`config.mk`:
```
export PLATFORM = asap7
export DESIGN_NAME = watch_time_counter
export DESIGN_NICKNAME = d
export VERILOG_FILES = /design/src/rtl/watch_time_counter.sv
export SDC_FILE = /design/constraint.sdc
export NUM_CORES = 1
export LEC_CHECK = 0
export CORE_MARGIN = 2
export CORE_UTILIZATION = 30
export CORNER = WC
export DETAILED_ROUTE_END_ITERATION = 10
export DONT_BUFFER_PORTS = 1
export PLACE_DENSITY = 0.45
export SYNTH_ARGS = -nofsm -noshare
export SYNTH_HDL_FRONTEND = slang
export SYNTH_SLANG_ARGS = --single-unit
```
`constraint.sdc`:
```
# times in ps, capacitances in fF
create_clock -name clk_i -period 605 [get_ports clk_i]
set_input_delay 30.25 -clock clk_i [delete_from_list [all_inputs] [get_ports clk_i]]
set_output_delay 30.25 -clock clk_i [all_outputs]
set_load 2 [all_outputs]
```
`src/rtl/watch_time_counter.sv`:
```
// BCD hh:mm:ss timekeeper for the watch: counts rising edges of the 1 Hz divider output
// and accepts debounced minute/hour set buttons that take precedence over a coincident tick.
module watch_time_counter #(
    parameter int unsigned DEBOUNCE_CYCLES = 655
) (
    input  logic       rst_i,
    input  logic       clk_i,
    input  logic       sec_clk_i,
    input  logic       inc_min_i,
    input  logic       inc_hr_i,
    output logic [2:0] sec_tens_o,
    output logic [3:0] sec_ones_o,
    output logic [2:0] min_tens_o,
    output logic [3:0] min_ones_o,
    output logic [1:0] hr_tens_o,
    output logic [3:0] hr_ones_o,
    output logic       sec_pulse_o
);
    localparam logic [15:0] LOCK_LOAD = 16'(DEBOUNCE_CYCLES);

    logic [1:0] btn_raw;
    logic [1:0] press;   // [0] minute, [1] hour

    assign btn_raw = {inc_hr_i, inc_min_i};

    genvar gi;
    generate
        for (gi = 0; gi < 2; gi++) begin : g_btn
            logic        sync1_q, sync1_d;
            logic        sync2_q, sync2_d;
            logic        edge_q, edge_d;
            logic [15:0] lock_q, lock_d;
            logic        accept;

            always_comb begin
                sync1_d = btn_raw[gi];
                sync2_d = sync1_q;
                edge_d  = sync2_q;
                accept  = sync2_q & ~edge_q & (lock_q == 16'd0);
                lock_d  = lock_q;
                if (accept) begin
                    lock_d = LOCK_LOAD;
                end else if (lock_q != 16'd0) begin
                    lock_d = lock_q - 16'd1;
                end
            end

            always_ff @(posedge clk_i or posedge rst_i) begin
                if (rst_i) begin
                    sync1_q <= 1'b0;
                    sync2_q <= 1'b0;
                    edge_q  <= 1'b0;
                    lock_q  <= 16'd0;
                end else begin
                    sync1_q <= sync1_d;
                    sync2_q <= sync2_d;
                    edge_q  <= edge_d;
                    lock_q  <= lock_d;
                end
            end

            assign press[gi] = accept;
        end
    endgenerate

    logic [3:0] sec_ones_q, sec_ones_d, sec_ones_inc;
    logic [2:0] sec_tens_q, sec_tens_d, sec_tens_inc;
    logic [3:0] min_ones_q, min_ones_d, min_ones_inc;
    logic [2:0] min_tens_q, min_tens_d, min_tens_inc;
    logic [3:0] hr_ones_q, hr_ones_d, hr_ones_inc;
    logic [1:0] hr_tens_q, hr_tens_d, hr_tens_inc;
    logic       sec_q, sec_d;
    logic       sec_pulse_q, sec_pulse_d;
    logic       sec_wrap, min_wrap, tick, any_press;

    always_comb begin
        tick      = sec_clk_i & ~sec_q;
        any_press = |press;

        sec_ones_inc = (sec_ones_q == 4'd9) ? 4'd0 : sec_ones_q + 4'd1;
        sec_tens_inc = (sec_ones_q != 4'd9) ? sec_tens_q :
                       (sec_tens_q == 3'd5) ? 3'd0 : sec_tens_q + 3'd1;
        sec_wrap     = (sec_ones_q == 4'd9) && (sec_tens_q == 3'd5);

        min_ones_inc = (min_ones_q == 4'd9) ? 4'd0 : min_ones_q + 4'd1;
        min_tens_inc = (min_ones_q != 4'd9) ? min_tens_q :
                       (min_tens_q == 3'd5) ? 3'd0 : min_tens_q + 3'd1;
        min_wrap     = (min_ones_q == 4'd9) && (min_tens_q == 3'd5);

        // 23 wraps to 00; otherwise ordinary two-digit BCD increment
        if ((hr_tens_q == 2'd2) && (hr_ones_q == 4'd3)) begin
            hr_tens_inc = 2'd0;
            hr_ones_inc = 4'd0;
        end else if (hr_ones_q == 4'd9) begin
            hr_tens_inc = hr_tens_q + 2'd1;
            hr_ones_inc = 4'd0;
        end else begin
            hr_tens_inc = hr_tens_q;
            hr_ones_inc = hr_ones_q + 4'd1;
        end

        sec_ones_d  = sec_ones_q;
        sec_tens_d  = sec_tens_q;
        min_ones_d  = min_ones_q;
        min_tens_d  = min_tens_q;
        hr_ones_d   = hr_ones_q;
        hr_tens_d   = hr_tens_q;
        sec_d       = sec_clk_i;
        sec_pulse_d = 1'b0;

        if (any_press) begin
            if (press[0]) begin
                sec_ones_d = 4'd0;
                sec_tens_d = 3'd0;
                min_ones_d = min_ones_inc;
                min_tens_d = min_tens_inc;
            end
            if (press[1]) begin
                hr_ones_d = hr_ones_inc;
                hr_tens_d = hr_tens_inc;
            end
        end else if (tick) begin
            sec_pulse_d = 1'b1;
            sec_ones_d  = sec_ones_inc;
            sec_tens_d  = sec_tens_inc;
            if (sec_wrap) begin
                min_ones_d = min_ones_inc;
                min_tens_d = min_tens_inc;
                if (min_wrap) begin
                    hr_ones_d = hr_ones_inc;
                    hr_tens_d = hr_tens_inc;
                end
            end
        end
    end

    // sec_q resets high so a divider already high at release does not tick
    always_ff @(posedge clk_i or posedge rst_i) begin
        if (rst_i) begin
            sec_ones_q  <= 4'd0;
            sec_tens_q  <= 3'd0;
            min_ones_q  <= 4'd0;
            min_tens_q  <= 3'd0;
            hr_ones_q   <= 4'd0;
            hr_tens_q   <= 2'd0;
            sec_q       <= 1'b1;
            sec_pulse_q <= 1'b0;
        end else begin
            sec_ones_q  <= sec_ones_d;
            sec_tens_q  <= sec_tens_d;
            min_ones_q  <= min_ones_d;
            min_tens_q  <= min_tens_d;
            hr_ones_q   <= hr_ones_d;
            hr_tens_q   <= hr_tens_d;
            sec_q       <= sec_d;
            sec_pulse_q <= sec_pulse_d;
        end
    end

    assign sec_ones_o  = sec_ones_q;
    assign sec_tens_o  = sec_tens_q;
    assign min_ones_o  = min_ones_q;
    assign min_tens_o  = min_tens_q;
    assign hr_ones_o   = hr_ones_q;
    assign hr_tens_o   = hr_tens_q;
    assign sec_pulse_o = sec_pulse_q;

endmodule

```
==> run_results.csv, run 1 <==
group,metric,value,unit
placed_design,globalplace.congestion,0.525,
power,leakage,470,nW
power,p_seq_share,44.5,%
run_status,outcome,"finished clean",
die,coreArea,142,µm²
power,power_frac_comb,34.0,%
synthesis,synthTopCellsByArea,"DFFASRHQNx1, XNOR2x2, AND2x2, AND3x1, AO21x1",
power,p_per_area,6640,mW/mm²
clocking,tritoncts,"built",
detailed_routing,drc_errors,0,
die,io-pin-count,26,
critical_path,cp.required,660,ps
cells_and_area,nets,359,
die,dieHeight,16.1,µm
synthesis,synthArstFlopShare,100,%
clocking,post-cts-setup-buffers,0,
critical_path,worst-r2r-cell-count,6,
global_routing,grt_pass1_wl,1.26,mm
clocking,path_clk_slew,30,ps
synthesis,syn_area_per_cell,0.162,µm²
power,power,0.000344,W
critical_path,endpoint,"g_btn[1].lock_q[14]$_DFFE_PP0P_",
detailed_routing,drt-initial-drc-count,56,
cells_and_area,diodes,0,
critical_path,crit_start,"g_btn[1].lock_q[1]$_DFFE_PP0P_",
detailed_routing,wl_per_cell,1.74,µm
synthesis,yosysTopAreaCell,"DFFASRHQNx1",
synthesis,synth_ff_type,"DFFASRHQNx1",
critical_path,path_cells,"AND4x2, AND4x2, AND2x4, AND4x2, AND4x2, XNOR2x1",
critical_path,worstSetupStartpointType,"flip-flop",
die,rows,44,
sta,period_share,79.8,%
run,max_cap_viol_count,0,
synthesis,yosysMostFrequentCell,"DFFASRHQNx1",
placed_design,dpl.hpwl,558,µm
synthesis,synth_top_cell_area_share,51.9,%
placed_design,dp_cells,414,
sta,fmax,2070,MHz
min_path,hp-class,"in -> async",
synthesis,ys_seq_area_share,51.9,%
die,die_area,259,µm²
synthesis,syn_area,43.9,µm²
global_routing,grt_pass1_vias,2516,
cells_and_area,drive_above_1_share,30.7,%
critical_path,critical_path.max_fanout,5,
critical_path,arrival,537,ps
global_routing,track_usage,3.80,%
clocking,cts_buffers,9,
power,internal-power,0.000228,W
cells_and_area,final_cells,446,
critical_path,crit_path_top_delay_cell,"DFFASRHQNx1",
critical_path,path_buf_inv,0,
placed_design,io_buffer_count,0,
cells_and_area,syn_to_final_growth,18.1,%
synthesis,synthTopCellsByCount,"DFFASRHQNx1, INVx1, XNOR2x2",
critical_path,crit_top_cell,"AND4x2",
detailed_routing,via_count,2720,
synthesis,synthCells,271,
die,start_util,30.8,%
sta,finClkSkew,5.73,ps
critical_path,r2r_end,"g_btn[1].lock_q[14]$_DFFE_PP0P_",
critical_path,cpPeakStageDelay,105,ps
clocking,cts.sinks,60,
sta,fin_ws,122,ps
clocking,clock_latency,89,ps
sta,post-route-min-period,483,ps
detailed_routing,ant_nets,0,
synthesis,synth_cell_types,35,
synthesis,ys_warn_count,1,
detailed_routing,dr.pass1.iters,3,
detailed_routing,vias_per_cell,6.10,
synthesis,ys_seq_elements,60,
sta,relSlewSlack,54.3,%
sta,final_hold_viol_count,0,
detailed_routing,drt-total-wl,778,µm
critical_path,path_class,"reg -> reg",
critical_path,crit_cells,6,
sta,fin_tns_setup,0,ps
power,vdd_drop_max,1130,µV
clocking,cts_max_level,3,
clocking,cts_root_buf,"BUFx4",
critical_path,crit_family,"simple AND/OR/NAND/NOR gates",
clocking,cts.path.max_buffers,2,
critical_path,end_kind,"flip-flop",
sta,drv_slew,0,
placed_design,dp_slack,126,ps
sta,setup_viol,0,
power,p_sw,0.000115,W
power,power_frac_clock,21.6,%
global_routing,overflow,0,
critical_path,rr_startpoint,"g_btn[1].lock_q[1]$_DFFE_PP0P_",
sta,tightest_slew,146,ps
sta,rsz0062_at_grt,"false",
critical_path,rrSetupSlack,122,ps
global_routing,grt_max_degree,39,
die,die_w,16.1,µm
power,switching_share,33.4,%
[final cells by class]
cell class                      count  area, µm²
Tap cell                           88       2.57
Tie cell                           60       2.62
Timing Repair Buffer               18       1.39
Multi-Input combinational cell    171       19.0
Fill cell                         715       90.6
Sequential cell                    60       22.7
Inverter                           34       1.60
Clock buffer                       15       1.82
[cells in the final DEF, fill, tap and decap left out, drive strengths merged]
master and count:
DFFASRHQN 60, OR3 8, AND3 18, OAI21 2
OA211 2, OR5 2, NAND3 3, OR2 2
AO32 1, AND5 3, OA21 13, AOI21 5
AO31 1, AO22 2, OAI22 3, XNOR2 28
OR4 6, NAND2 12, AO21 16, NOR2 6
BUF 33, TIEHI 60, AND4 19, INV 34
AND2 19
[power by group through the flow]
stage               Sequential [W]  Combinational [W]  Clock (W)
floorplan                 0.000149           0.000109          0
global placement          0.000155           0.000116          0
detailed placement        0.000155           0.000116          0
CTS                       0.000153           0.000118  0.0000762
global route              0.000156           0.000123  0.0000800
finish                    0.000153           0.000117  0.0000742
[logic make-up after synthesis]
logic type	share of synthesized area, %
AO/OA/AOI/OAI	11.0
XOR/XNOR	10.3
buffers and inverters	4.65
flip-flops	51.9
other	0.0997
AND/OR/NAND/NOR	22.0
[worst reg2reg max path, delay by kind of cell, from the launching register on]
family	cells	stage delay, ps
simple gates	5	308
flops	1	105
xor+xnor	1	36
[layer usage]
| layer | vias up | wire, µm | track usage (%) |
|---|---|---|---|
| M7 | - | 0 | 0 |
| M1 | 1027 | - | - |
| M5 | 0 | 32 | 1.95 |
| M3 | 86 | 344 | 6.43 |
| M6 | 0 | 0 | 0 |
| M2 | 1582 | 333 | 8.30 |
| M4 | 25 | 67 | 2.18 |
[repair_timing]
| item | in CTS | in global routing |
|---|---|---|
| setup endpoints to repair | 0 | 0 |
| hold buffers | 17 | 0 |
| endpoints found under the hold margin | 43 | 0 |
[per-stage QoR]
step           cell area (µm²)  hold WS, ps  utilization (%)
3_5_place_dp              48.6         11.5             34.2
6_report                  51.8         10.9             36.4
2_1_floorplan             46.4         11.4                -
5_1_grt                   51.8         5.45             36.4
4_1_cts                   51.8         2.83             36.4
3_3_place_gp              48.6         11.5             34.2
[state kept, by name (all words and copies together) (netlist names)]
signal / count
sec_tens_o: 3
sec_q: 1
hr_tens_o: 2
sec_pulse_o: 1
g_btn.edge_d: 2
g_btn.edge_q: 2
sec_ones_o: 4
g_btn.lock_q: 32
min_tens_o: 3
g_btn.sync1_q: 2
hr_ones_o: 4
min_ones_o: 4
[worst min-delay path by stage]
| stage | startpoint | end | slack (ps) | depth (start not counted) |
|---|---|---|---|---|
| final | rst_i | sec_q$_DFF_PP1_ | 11 | 5 |
| after global routing | rst_i | sec_q$_DFF_PP1_ | 5 | 5 |
| after CTS | rst_i | sec_q$_DFF_PP1_ | 3 | 5 |
| after detailed placement | inc_min_i | g_btn[0].sync1_q$_DFF_PP0_ | 11 | 0 |
| after global placement | inc_min_i | g_btn[0].sync1_q$_DFF_PP0_ | 11 | 0 |
| after floorplan | inc_min_i | g_btn[0].sync1_q$_DFF_PP0_ | 11 | 0 |
Power figures use the tool's default switching activity.
==> run 2, diff against run 1 <==
--- a/config.mk
+++ b/config.mk
@@ -5,6 +5,7 @@
 export SDC_FILE = /design/constraint.sdc
 export NUM_CORES = 1
 export LEC_CHECK = 0
+export ABC_AREA = 1
 export CORE_MARGIN = 2
 export CORE_UTILIZATION = 30
 export CORNER = WC
==> constraint.sdc (replaced) <==
# times in ps, capacitances in fF
create_clock -name clk_i -period 460 [get_ports clk_i]
set_input_delay 23 -clock clk_i [delete_from_list [all_inputs] [get_ports clk_i]]
set_output_delay 23 -clock clk_i [all_outputs]
set_load 2 [all_outputs]
==> run 2 against run 1 <==
Against the previous run:
- largest cell class is now multi-input gates
- fmax is 9.6% higher
- highest routed layer unchanged
- non-clock buffer count is 39 higher
- die area is 9.0% higher
- via count is 13% higher
==> run_results.csv, run 2 <==
group,metric,value,unit
cells_and_area,largest_register_ffs,32,
synthesis,yosysTopAreaCell,"DFFASRHQNx1",
detailed_routing,wl_per_cell,1.49,µm
detailed_routing,dr.pass1.iters,3,
synthesis,syn_area,49.1,µm²
critical_path,crit_path_top_delay_cell,"DFFASRHQNx1",
sta,final_hold_viol_count,0,
cells_and_area,drive_above_1_share,28.4,%
critical_path,r2r_end,"hr_ones_o[0]$_DFFE_PP0P_",
sta,setup_viol,0,
critical_path,crit_family,"simple AND/OR/NAND/NOR gates",
sta,rsz0062_at_grt,"true",
clocking,cts.path.max_buffers,2,
clocking,tritoncts,"built",
placed_design,io_buffer_count,0,
detailed_routing,dr_wl_m4,65,µm
placed_design,dp_slack,14.5,ps
die,die_w,16.8,µm
run_status,outcome,"finished clean",
synthesis,synthTopCellsByCount,"DFFASRHQNx1, INVx1, NOR2x1",
clocking,cts_buffers,9,
synthesis,synth_top_cell_area_share,46.3,%
cells_and_area,final_area,60.4,µm²
cells_and_area,final_cells,560,
sta,relSlewSlack,58.6,%
synthesis,synthCells,338,
global_routing,grt_pass1_vias,2949,
sta,fmax,2270,MHz
synthesis,synthArstFlopShare,100,%
critical_path,end_kind,"flip-flop",
sta,holdWs,7.92,ps
detailed_routing,dr.max_layer_used,"M5",
synthesis,syn_area_per_cell,0.145,µm²
cells_and_area,syn_to_final_growth,23.1,%
clocking,cts.sinks,60,
die,rows,46,
die,coreArea,158,µm²
clocking,cts_root_buf,"BUFx4",
sta,drv_slew,0,
critical_path,rrSetupSlack,19,ps
detailed_routing,drt-initial-drc-count,40,
critical_path,crit_top_cell,"NAND2x2",
cells_and_area,diodes,0,
power,p_per_area,8690,mW/mm²
synthesis,ys_seq_area_share,46.3,%
synthesis,yosysMostFrequentCell,"DFFASRHQNx1",
die,dieHeight,16.8,µm
die,start_util,31.2,%
detailed_routing,wl_m2,353,µm
critical_path,arrival,502,ps
global_routing,grt_max_degree,46,
global_routing,overflow,0,
sta,post-route-min-period,441,ps
critical_path,path_cells,"NAND2x2, NOR2x1, NAND2x1, NOR2x2, NAND2x2, BUFx2, AOI21x1, XOR2x2",
clocking,clock_latency,91,ps
cells_and_area,largest_register,"g_btn.lock_q",
synthesis,ys_seq_elements,60,
synthesis,synth_cell_types,25,
die,die_area,282,µm²
clocking,path_clk_slew,31,ps
critical_path,worst-r2r-cell-count,8,
power,vdd_drop_max,1970,µV
detailed_routing,ant_nets,0,
sta,fin_ws,19.5,ps
synthesis,synthTopCellsByArea,"DFFASRHQNx1, NOR2x1, NAND2x1, OAI21x1, INVx1",
sta,tightest_slew,133,ps
synthesis,synth_ff_type,"DFFASRHQNx1",
placed_design,globalplace.congestion,0.538,
sta,finClkSkew,5.84,ps
cells_and_area,nets,468,
sta,period_share,95.8,%
detailed_routing,dr_wl_m3,390,µm
placed_design,place_area,57.1,µm²
detailed_routing,via_count,3062,
global_routing,track_usage,3.89,%
detailed_routing,vias_per_cell,5.47,
critical_path,path_buf_inv,1,
min_path,hp-class,"in -> async",
die,io-pin-count,26,
placed_design,dp_cells,525,
critical_path,crit_cells,8,
cells_and_area,layout_common_cells,"DFFASRHQNx1, TIEHIx1, BUFx2",
clocking,cts_max_level,3,
critical_path,worstSetupStartpointType,"flip-flop",
detailed_routing,drc_errors,0,
synthesis,ys_warn_count,1,
critical_path,cp.required,521,ps
detailed_routing,drt-total-wl,837,µm
power,leakage,574,nW
critical_path,rr_startpoint,"g_btn[0].lock_q[12]$_DFFE_PP0P_",
critical_path,cpPeakStageDelay,109,ps
critical_path,critical_path.max_fanout,7,
placed_design,dpl.hpwl,638,µm
global_routing,grt_pass1_wl,1.40,mm
run,max_cap_viol_count,0,
critical_path,path_class,"reg -> reg",
==> run 2: cell count changes in the layout (fill, tap and decap cells not counted), moves of 9 or more <==
cell / change
NAND2x2: +10
AND4x1: -9
XOR2x2: +13
NOR2x1: +34
OA21x2: -9
XNOR2x2: -17
NAND2x1: +27
BUFx2: +36
OAI21x1: +21
INVx1: +21
==> run 2: per-stage QoR <==
stage / power (W) / TNS [ps] / utilization, %
after CTS: 0.000531 / 0 / 38.3
final: 0.000525 / 0 / 38.4
after global routing: 0.000550 / -1.06 / 38.4
after floorplan: 0.000384 / -8.69 / -
after detailed placement: 0.000426 / 0 / 36.2
after global placement: 0.000425 / 0 / 36.2
==> run 2: report_power, final <==
part           switching [W]  internal [W]  leakage, nW
registers          0.0000327      0.000158          136
clock network      0.0000445     0.0000574         33.9
logic               0.000118      0.000113          404
==> run 2: metal layers <==
| metal | vias up | global-route usage (%) |
|---|---|---|
| M7 | - | 0 |
| M6 | 0 | 0 |
| M5 | 0 | 1.69 |
| M4 | 26 | 1.98 |
| M3 | 85 | 7.39 |
| M2 | 1710 | 8.03 |
| M1 | 1241 | - |
==> run 2: cells by family (layout without fill, tap and decap cells) <==
group,Yosys count,after routing,synth area share [%]
and+or+nand+nor,135,135,27.6
AOI/OAI and AO/OA,61,61,13.1
DFF,60,60,46.3
buffers and inverters,58,129,5.43
xor gates and xnor gates,23,23,7.54
other,1,60,0.0890
==> run 2: worst max-delay path by stage <==
| stage | start | to | slack, ps |
|---|---|---|---|
| after floorplan | g_btn[0].lock_q[2]$_DFFE_PP0P_ | min_tens_o[2]$_DFFE_PP0P_ | -4 |
| after global placement | g_btn[0].lock_q[13]$_DFFE_PP0P_ | hr_ones_o[0]$_DFFE_PP0P_ | 19 |
| after detailed placement | g_btn[0].lock_q[11]$_DFFE_PP0P_ | hr_ones_o[0]$_DFFE_PP0P_ | 15 |
| after CTS | g_btn[0].lock_q[11]$_DFFE_PP0P_ | hr_ones_o[0]$_DFFE_PP0P_ | 10 |
| after global routing | g_btn[1].lock_q[13]$_DFFE_PP0P_ | sec_tens_o[1]$_DFFE_PP0P_ | -1 |
| final | g_btn[0].lock_q[12]$_DFFE_PP0P_ | hr_ones_o[0]$_DFFE_PP0P_ | 19 |
==> run 2: worst register-to-register path, stage delays in order, from the launching register on <==
cell,delay (ps)
DFFASRHQNx1,109
NAND2x2,36
NOR2x1,29
NAND2x1,38
NOR2x2,30
NAND2x2,22
BUFx2,39
AOI21x1,46
XOR2x2,65
==> run 2: layout make-up <==
type	instances	area [µm²]
clock buffers	14	1.78
well taps	92	2.68
inverters	56	2.55
multi-input cells	219	23.7
tie cells	60	2.62
clock inverters	2	0.146
repair buffers	57	4.26
fillers	821	97.2
flip-flops and latches	60	22.7
==> run 2: timing repair <==
| action | in CTS | in global routing |
|---|---|---|
| hold endpoints to repair | 50 | 0 |
| endpoints found under the setup margin | 0 | 4 |
| hold buffers | 17 | 0 |
| setup buffers | 0 | 2 |
